**src/rtl/branch_pc_unit_pkg.sv**
```systemverilog
// Shared processor-wide definitions: branch condition codes and the
// {Z,N,C,V} condition-flag layout.
package branch_pc_unit_pkg;

  // Branch condition codes as carried in the instruction.
  typedef enum logic [2:0] {
    COND_NEVER  = 3'b000,
    COND_ALWAYS = 3'b001,
    COND_EQ     = 3'b010,
    COND_NE     = 3'b011,
    COND_LT     = 3'b100,
    COND_GE     = 3'b101,
    COND_LTU    = 3'b110,
    COND_GEU    = 3'b111
  } cond_e;

  // Bit positions of each flag inside the 4-bit flag word.
  localparam int FLAG_Z = 3;
  localparam int FLAG_N = 2;
  localparam int FLAG_C = 1;
  localparam int FLAG_V = 0;

  // Structured view of the flag word; field order matches the bit positions.
  typedef struct packed {
    logic z;
    logic n;
    logic c;
    logic v;
  } flags_t;

endpackage

```
**src/rtl/branch_cond_eval.sv**
```systemverilog
// Combinational branch-condition evaluator: decides whether the presented
// condition code holds for the given effective flags.
module branch_cond_eval
  import branch_pc_unit_pkg::*;
(
  input  cond_e  branch_cond,
  input  flags_t eff_flags,
  output logic   cond_true
);

  logic signed_lt_s;

  // Signed less-than is N xor V; shared by LT and GE.
  always_comb begin
    signed_lt_s = eff_flags.n ^ eff_flags.v;
  end

  // Decode the condition code against the effective flags.
  always_comb begin
    cond_true = 1'b0;
    case (branch_cond)
      COND_NEVER:  cond_true = 1'b0;
      COND_ALWAYS: cond_true = 1'b1;
      COND_EQ:     cond_true = eff_flags.z;
      COND_NE:     cond_true = ~eff_flags.z;
      COND_LT:     cond_true = signed_lt_s;
      COND_GE:     cond_true = ~signed_lt_s;
      COND_LTU:    cond_true = ~eff_flags.c;
      COND_GEU:    cond_true = eff_flags.c;
      default:     cond_true = 1'b0;
    endcase
  end

endmodule

```
**src/rtl/branch_pc_unit.sv**
```systemverilog
// Branch/PC unit: flag register with same-cycle forwarding, branch decision,
// program counter, one-cycle flush pulse and saturating taken-branch count.
// Every output is driven straight from a register.
module branch_pc_unit
  import branch_pc_unit_pkg::*;
#(
  parameter int               PC_W        = 16,
  parameter logic [PC_W-1:0]  RESET_PC    = '0,
  parameter int               INSTR_BYTES = 4,
  parameter int               CNT_W       = 8
) (
  input  logic             clk,
  input  logic             rst,
  input  logic             stall,
  input  logic             flags_we,
  input  logic [3:0]       alu_flags,
  input  logic             branch_valid,
  input  logic [2:0]       branch_cond,
  input  logic [PC_W-1:0]  branch_target,
  output logic [PC_W-1:0]  pc,
  output logic [3:0]       flags,
  output logic             flush,
  output logic [CNT_W-1:0] taken_cnt
);

  // Sequential step and the mask that clears the sub-instruction address bits.
  localparam logic [PC_W-1:0]  PC_STEP    = PC_W'(INSTR_BYTES);
  localparam logic [PC_W-1:0]  ALIGN_MASK = ~(PC_STEP - {{(PC_W-1){1'b0}}, 1'b1});
  localparam logic [CNT_W-1:0] CNT_MAX    = '1;

  logic [PC_W-1:0]  pc_r;
  logic [3:0]       flags_r;
  logic             flush_r;
  logic [CNT_W-1:0] taken_cnt_r;

  flags_t           eff_flags_s;
  logic             cond_true_s;
  logic             take_s;
  logic [PC_W-1:0]  pc_next_s;
  logic [CNT_W-1:0] cnt_next_s;

  // Forward the ALU flags when they are written this cycle.
  always_comb begin
    eff_flags_s = flags_t'(flags_r);
    if (flags_we) begin
      eff_flags_s = flags_t'(alu_flags);
    end else begin
      eff_flags_s = flags_t'(flags_r);
    end
  end

  branch_cond_eval u_cond_eval (
    .branch_cond (cond_e'(branch_cond)),
    .eff_flags   (eff_flags_s),
    .cond_true   (cond_true_s)
  );

  // Branch decision, next PC and saturating counter increment.
  always_comb begin
    take_s     = branch_valid & ~stall & cond_true_s;
    pc_next_s  = pc_r;
    cnt_next_s = taken_cnt_r;
    if (stall) begin
      pc_next_s = pc_r;
    end else if (take_s) begin
      pc_next_s = branch_target & ALIGN_MASK;
    end else begin
      pc_next_s = pc_r + PC_STEP;
    end
    if (take_s && (taken_cnt_r != CNT_MAX)) begin
      cnt_next_s = taken_cnt_r + {{(CNT_W-1){1'b0}}, 1'b1};
    end else begin
      cnt_next_s = taken_cnt_r;
    end
  end

  // State registers; reset wins over stall and branch in the same cycle.
  always_ff @(posedge clk) begin
    if (rst) begin
      pc_r        <= RESET_PC;
      flags_r     <= 4'b0000;
      flush_r     <= 1'b0;
      taken_cnt_r <= '0;
    end else begin
      pc_r        <= pc_next_s;
      flush_r     <= take_s;
      taken_cnt_r <= cnt_next_s;
      if (flags_we) begin
        flags_r <= alu_flags;
      end
    end
  end

  assign pc        = pc_r;
  assign flags     = flags_r;
  assign flush     = flush_r;
  assign taken_cnt = taken_cnt_r;

endmodule

```
**config.mk**
```make
export PLATFORM = asap7
export DESIGN_NAME = branch_pc_unit
export DESIGN_NICKNAME = d
export VERILOG_FILES = /design/src/rtl/branch_pc_unit_pkg.sv /design/src/rtl/branch_cond_eval.sv /design/src/rtl/branch_pc_unit.sv
export SDC_FILE = /design/constraint.sdc
export NUM_CORES = 1
export LEC_CHECK = 0
export BUFFER_PORTS_ARGS = -buffer_cell BUFx2_ASAP7_75t_R
export CAP_MARGIN = 20
export CORE_ASPECT_RATIO = 1.75
export CORE_MARGIN = 2
export CORE_UTILIZATION = 53
export CORNER = BC
export DETAILED_ROUTE_END_ITERATION = 10
export PLACE_DENSITY = 0.82
export SETUP_SLACK_MARGIN = 5.0
export SYNTH_ARGS = -nofsm -noshare
export SYNTH_HDL_FRONTEND = slang
export SYNTH_SLANG_ARGS = --single-unit
```
**constraint.sdc**
```tcl
# times in ps, capacitances in fF
create_clock -name clk -period 350 [get_ports clk]
set_clock_uncertainty 15 [all_clocks]
set_input_delay 35 -clock clk [delete_from_list [all_inputs] [get_ports clk]]
set_output_delay 35 -clock clk [all_outputs]
set_load 0.5 [all_outputs]
```
==> reports/results.ini, run 1 <==
[placed_design]
dpl.hpwl_microns=414
placed_area_sq_um=29.0
port_buffers=52
gp_congestion=0.521

[floorplan]
start_util=0.562
pin_count=57
fp.dieH_microns=13.0
dieArea_sq_um=118
core_area_sq_um=43.4
fp.dieW_microns=9.13
rows=32

[timing]
finalCritPeriodShare=0.798
holdWs_ps=5.60
setup_viol=0
drv_slew=0
rsz0062_at_grt=false
worst_pin_slew_ps=125
period_minus_slack_ps=279
finalHoldViolCount=0
setup-tns-final_ps=0
max_freq_mhz=3580
slew_headroom=0.611

[worst_setup_path]
cp.required_ps=365
worstSetupPathType=flop to flop
startpoint_type=flop
end_kind=flop
crit_arrival_ps=295
critPathMaxFanout=6

[route]
ant_nets=0
routed_via_density=6.14
drt_iter0_markers=69
vias=1945
routed_wl_microns=525
dr_wl_m3_microns=261
remaining_drc_errors=0
drt_first_pass_iters=4
routedWlPerCell_microns=1.66
drt-m2-wl_microns=180
routed-wl-m4_microns=45

[power_and_ir_drop]
vdd_drop_max_mv=3.44
p_leak_uw=0.0179
powerDensity_nw_per_um2=8250

[clock_tree]
clk_path_buf_depth=2
clock_sinks=27
tritoncts=built
clock-root-buffer=BUFx2
clock_latency_ps=38
cts_buffers=3
htree_levels=1
cts_resized=0
clk_pin_slew_ps=33

[synth]
syn_inst=207
synth_cell_type_count=28
synth.cell_area_sq_um=24.4
synth_ff_type=DFFHQNx1
ys_seq_area_frac=0.323
yosysWarnings=1
syn_avg_cell_area_sq_um=0.118
async_flop_share=0
ys_ff_latch=27

[final_layout]
layout-drive-gt1-share=0.415
nNetsFinal=282
fillers=261
stdcell_area_sq_um=29.6
area_growth_pct=21.2
diodes=0

[global_route]
grt_max_degree=30
grt_pass1_wl_microns=852
gr-total-overflow=0
grt_use_total=0.0530
grt_pass1_vias=1949

[outcome]
status=completed

[worst_hold_path]
hold_path_class=input port to flop

[flow_run]
maxCapViolCount=0

## cells by family after synthesis
family	Yosys count	synth area share
DFF	27	0.323
other	1	0.00179
AOI/OAI and AO/OA	67	0.311
buffers and inverters	46	0.0999
and+or+nand+nor	62	0.238
xor gates and xnor gates	4	0.0263
## registers in the layout (all words and copies together), names as in the netlist
name,count
pc,14
taken_cnt,8
flags,4
flush,1
## worst paths after layout
check	start	to	slack, ps	cells past startpoint
worst max-delay path	pc[2]	pc[14]	71	7
worst min-delay path	alu_flags[2]	flags[2]	6	3
worst max register to register	pc[2]	pc[14]	71	7
worst min register to register	taken_cnt[7]	taken_cnt[7]	23	1
## cell type report
cell class,instances,area (sq um),area share
timing repair buffer,55,4.01,0.136
inverter,32,1.40,0.0474
clock buffer,4,0.292,0.00987
multi-input combinational,133,14.0,0.475
sequential,27,7.87,0.266
tie,2,0.0875,0.00296
tap,64,1.87,0.0631
## cells in the final DEF (no fill, tap or decap), types with 3 or more instances in the layout
master / instances
AND2x2: 7
AND3x1: 3
AO21x1: 7
AO32x1: 11
AOI21x1: 11
BUFx2: 59
DFFHQNx1: 27
INVx1: 32
NAND2x1: 12
NOR2x1: 8
OA211x2: 9
OA21x2: 18
OAI21x1: 8
OR2x2: 4
OR3x1: 12
OR4x1: 8
OR5x1: 3
XNOR2x2: 3
## metal layers
layer / vias to the layer above / GRT usage / share of wire
M7: - / 0 / 0
M4: 30 / 0.0223 / 0.086
M2: 1004 / 0.0948 / 0.34
M5: 0 / 0.0277 / 0.072
M6: 0 / 0 / 0
M3: 98 / 0.113 / 0.50
M1: 813 / - / -
## cells in the mapped netlist (2+ instances only)
library cell | count | share of area
INVx1 | 32 | 0.057
DFFHQNx1 | 27 | 0.32
OA211x2 | 9 | 0.043
OR5x1 | 3 | 0.014
AO21x1 | 7 | 0.025
AND3x1 | 3 | 0.011
XNOR2x2 | 3 | 0.020
AND2x2 | 7 | 0.025
OAI21x1 | 8 | 0.038
AO32x1 | 11 | 0.053
NAND2x1 | 12 | 0.043
BUFx2 | 13 | 0.039
OR3x1 | 12 | 0.043
OA21x2 | 18 | 0.075
AOI211x1 | 2 | 0.014
OR4x1 | 8 | 0.033
OR2x2 | 4 | 0.014
NOR2x1 | 8 | 0.029
AOI21x1 | 11 | 0.053
## where the power goes
part / internal (uW) / total, uW / switching [uW]
sequential: 125 / 131 / 6.00
clock: 15.4 / 51.1 / 35.7
combinational: 32.0 / 62.0 / 30.0
total: 172 / 244 / 71.6
## critical path: stages (launching register included)
cell and delay, ps:
DFFHQNx1 50, OR2x2 25, OR5x2 48, OR5x1 48, OR3x2 33, OR3x1 24, AOI21x1 9, OA21x2 19
## through the flow
step                utilization  worst slack (ps)  cells  total power [uW]
floorplan                     -              82.9    208               182
detailed placement        0.669              72.0    310               197
finish                    0.681              70.7    317               244
global route              0.681              64.8    317               252
CTS                       0.681              72.1    317               245
global placement          0.669              72.7    310               196
## timing repair
item                                   4_1_cts  5_1_grt
endpoints found under the hold margin        3        0
setup buffers                                0        0
hold buffers                                 3        0
(Power assumes the default switching activity.)
==> run 2: changes to the inputs <==
--- a/config.mk
+++ b/config.mk
@@ -9,10 +9,10 @@
 export CAP_MARGIN = 20
 export CORE_ASPECT_RATIO = 1.75
 export CORE_MARGIN = 2
-export CORE_UTILIZATION = 53
+export CORE_UTILIZATION = 47
 export CORNER = BC
 export DETAILED_ROUTE_END_ITERATION = 10
-export PLACE_DENSITY = 0.82
+export PLACE_DENSITY = 0.77
 export SETUP_SLACK_MARGIN = 5.0
 export SYNTH_ARGS = -nofsm -noshare
 export SYNTH_HDL_FRONTEND = slang
==> constraint.sdc (replaced) <==
# times in ps, capacitances in fF
create_clock -name clk -period 230 [get_ports clk]
set_clock_uncertainty 15 [all_clocks]
set_input_delay 23 -clock clk [delete_from_list [all_inputs] [get_ports clk]]
set_output_delay 23 -clock clk [all_outputs]
set_load 0.5 [all_outputs]
==> run 2 against run 1 <==
  * The run now ends with setup timing unresolved
  * Die area increased by 7.9%
  * Setup slack worse by 71 ps
  * Clock power increased by 100%
  * Sequential share of layout area is 3.0 points lower
  * Register-to-register slack worse by 71 ps
  * Global-route usage increased by 0.052 points
  * Critical path type unchanged
  * Largest cell class unchanged
==> reports/results.ini, run 2 (synthesis results as in run 1) <==
[floorplan]
start_util=0.497  ; was 0.562
dieArea_sq_um=128  ; was 118 sq um
pin_count=57  ; unchanged
rows=34  ; was 32
core_area_sq_um=49.1  ; was 43.4 sq um
fp.dieH_microns=13.5  ; was 13.0 microns
fp.dieW_microns=9.44  ; was 9.13 microns

[route]
ant_nets=0  ; unchanged
routedWlPerCell_microns=1.59  ; was 1.66 microns
drt_iter0_markers=85  ; was 69
drt_first_pass_iters=3  ; was 4
remaining_drc_errors=0  ; unchanged
routed_wl_microns=572  ; was 525 microns
vias=2135  ; was 1945
routed_via_density=5.95  ; was 6.14

[final_layout]
mostFrequentLayoutCells=74 x BUFx2, 32 x INVx1, 27 x DFFHQNx1  ; was 59 x BUFx2, 32 x INVx1, 27 x DFFHQNx1
utilization=0.678  ; was 0.681
area_growth_pct=36.5  ; was 21.2%
layout_commonest_cell=BUFx2  ; unchanged
diodes=0  ; unchanged
nNetsFinal=320  ; was 282
largest_reg_flops=14  ; unchanged
stdcell_area_sq_um=33.3  ; was 29.6 sq um
layout-drive-gt1-share=0.498  ; was 0.415

[placed_design]
gp_congestion=0.521  ; about the same
placed_area_sq_um=30.9  ; was 29.0 sq um
dpl.hpwl_microns=448  ; was 414 microns
place_ws_ps=-1.07  ; was 72.0 ps
port_buffers=52  ; unchanged

[worst_setup_path]
end_kind=flop  ; unchanged
r2r-end=pc[15]  ; was pc[14]
endpoint=pc[15]  ; was pc[14]
startpoint_type=flop  ; unchanged
ff2ff_setup_slack_ps=-0.5  ; was 71 ps
crit_arrival_ps=246  ; was 295 ps
reg2regPathDepth=7  ; unchanged
worstSetupPathType=flop to flop  ; unchanged
startpoint=pc[3]  ; was pc[2]
cp.required_ps=246  ; was 365 ps
critPathMaxFanout=4  ; was 6
r2r_start=pc[3]  ; was pc[2]

[clock_tree]
cts_buffers=3  ; unchanged
clk_path_buf_depth=2  ; unchanged
clock_sinks=27  ; unchanged
clock-root-buffer=BUFx2  ; unchanged
tritoncts=built  ; unchanged
clk_pin_slew_ps=34  ; was 33 ps
htree_levels=1  ; unchanged
clock_latency_ps=39  ; was 38 ps

[worst_hold_path]
hold_path_class=input port to flop  ; unchanged

[global_route]
grt_pass1_vias=2119  ; was 1949
gr-total-overflow=0  ; unchanged
grt_use_total=0.0535  ; was 0.0530
grt_pass1_wl_microns=915  ; was 852 microns
grt_max_degree=29  ; was 30

[timing]
worst_slack_ps=-0.473  ; was 70.7 ps
rsz0062_at_grt=true  ; was false
finalCritPeriodShare=1.00  ; was 0.798
holdWs_ps=2.81  ; was 5.60 ps
max_freq_mhz=4340  ; was 3580 MHz
slew_headroom=0.829  ; was 0.611
worst_pin_slew_ps=54.7  ; was 125 ps
setup_viol=1  ; was 0
period_minus_slack_ps=230  ; was 279 ps
finalHoldViolCount=0  ; unchanged
drv_slew=0  ; unchanged

[power_and_ir_drop]
p_switching_uw=117  ; was 71.6 uW
switching_share=0.280  ; was 0.294
combinationalPowerShare=0.278  ; was 0.254
powerDensity_nw_per_um2=12500  ; was 8250 nW/um^2
vdd_drop_max_mv=5.32  ; was 3.44 mV
pwr-share-seq=0.472  ; was 0.536
p_int_uw=301  ; was 172 uW
p_clk_frac=0.249  ; was 0.210
p_leak_uw=0.0219  ; was 0.0179 uW

[flow_run]
maxCapViolCount=0  ; unchanged

[outcome]
status=complete, but fails checks  ; was completed
failed_checks=setup timing

[run 2: changes by cell type in the layout (fill, tap and decap cells not counted), sizes merged]
cell / before / now
BUF: 59 / 96
AND2: 7 / 8
[run 2: stage by stage]
stage                     TNS (ps)  instances  power (uW)
after detailed placement     -1.25        332         310
after global routing         -17.1        359         430
after CTS                   -0.687        356         416
final                       -0.473        359         417
after floorplan              -52.3        208         280
after global placement      -0.111        332         309
[run 2: how the worst min path moves through the flow]
stage	endpoint	start	depth (start not counted)	slack (ps)
3_5_place_dp	taken_cnt[7]	rst	2	21
5_1_grt	flags[0]	alu_flags[0]	4	2
2_1_floorplan	taken_cnt[7]	rst	1	3
3_3_place_gp	taken_cnt[7]	rst	2	20
4_1_cts	flags[3]	flags_we	3	2
6_report	flags[3]	flags_we	3	3
[run 2: power by group through the flow]
stage                     sequential, uW  combinational [uW]  clock, uW
after global placement               204                 105          0
after global routing                 198                 122        110
final                                197                 116        104
after floorplan                      204                75.5          0
after detailed placement             204                 106          0
after CTS                            197                 114        104
[run 2: timing repair]
item,in CTS,in global routing
pin swaps,5,13
setup buffers,1,2
gates cloned,0,1
endpoints found under the setup margin,5,9
hold endpoints to repair,19,0
hold buffers,19,0
gates resized for setup,3,4
[run 2: area by class of cell]
class / instances / area [sq um]
fill: 283 / 15.8
timing repair buffer: 92 / 7.16
tap: 68 / 1.98
clock buffer: 4 / 0.452
tie: 2 / 0.0875
inverter: 32 / 1.40
multi-input combinational: 134 / 14.3
sequential: 27 / 7.87
[run 2: metal layers]
| layer | routed length (microns) | vias to the layer above | track usage |
|---|---|---|---|
| M1 | - | 890 | - |
| M2 | 185 | 1115 | 0.0934 |
| M3 | 302 | 98 | 0.120 |
| M4 | 44 | 32 | 0.0185 |
| M5 | 39 | 0 | 0.0259 |
| M6 | 0 | 0 | 0 |
| M7 | 0 | - | 0 |
[run 2: critical path: stages, from the launching register on]
cell and delay (ps):
DFFHQNx1 43, OR2x2 20, OR5x2 33, OR5x1 33, OR3x2 30, OAI21x1 10, AO21x1 14, AND4x2 24
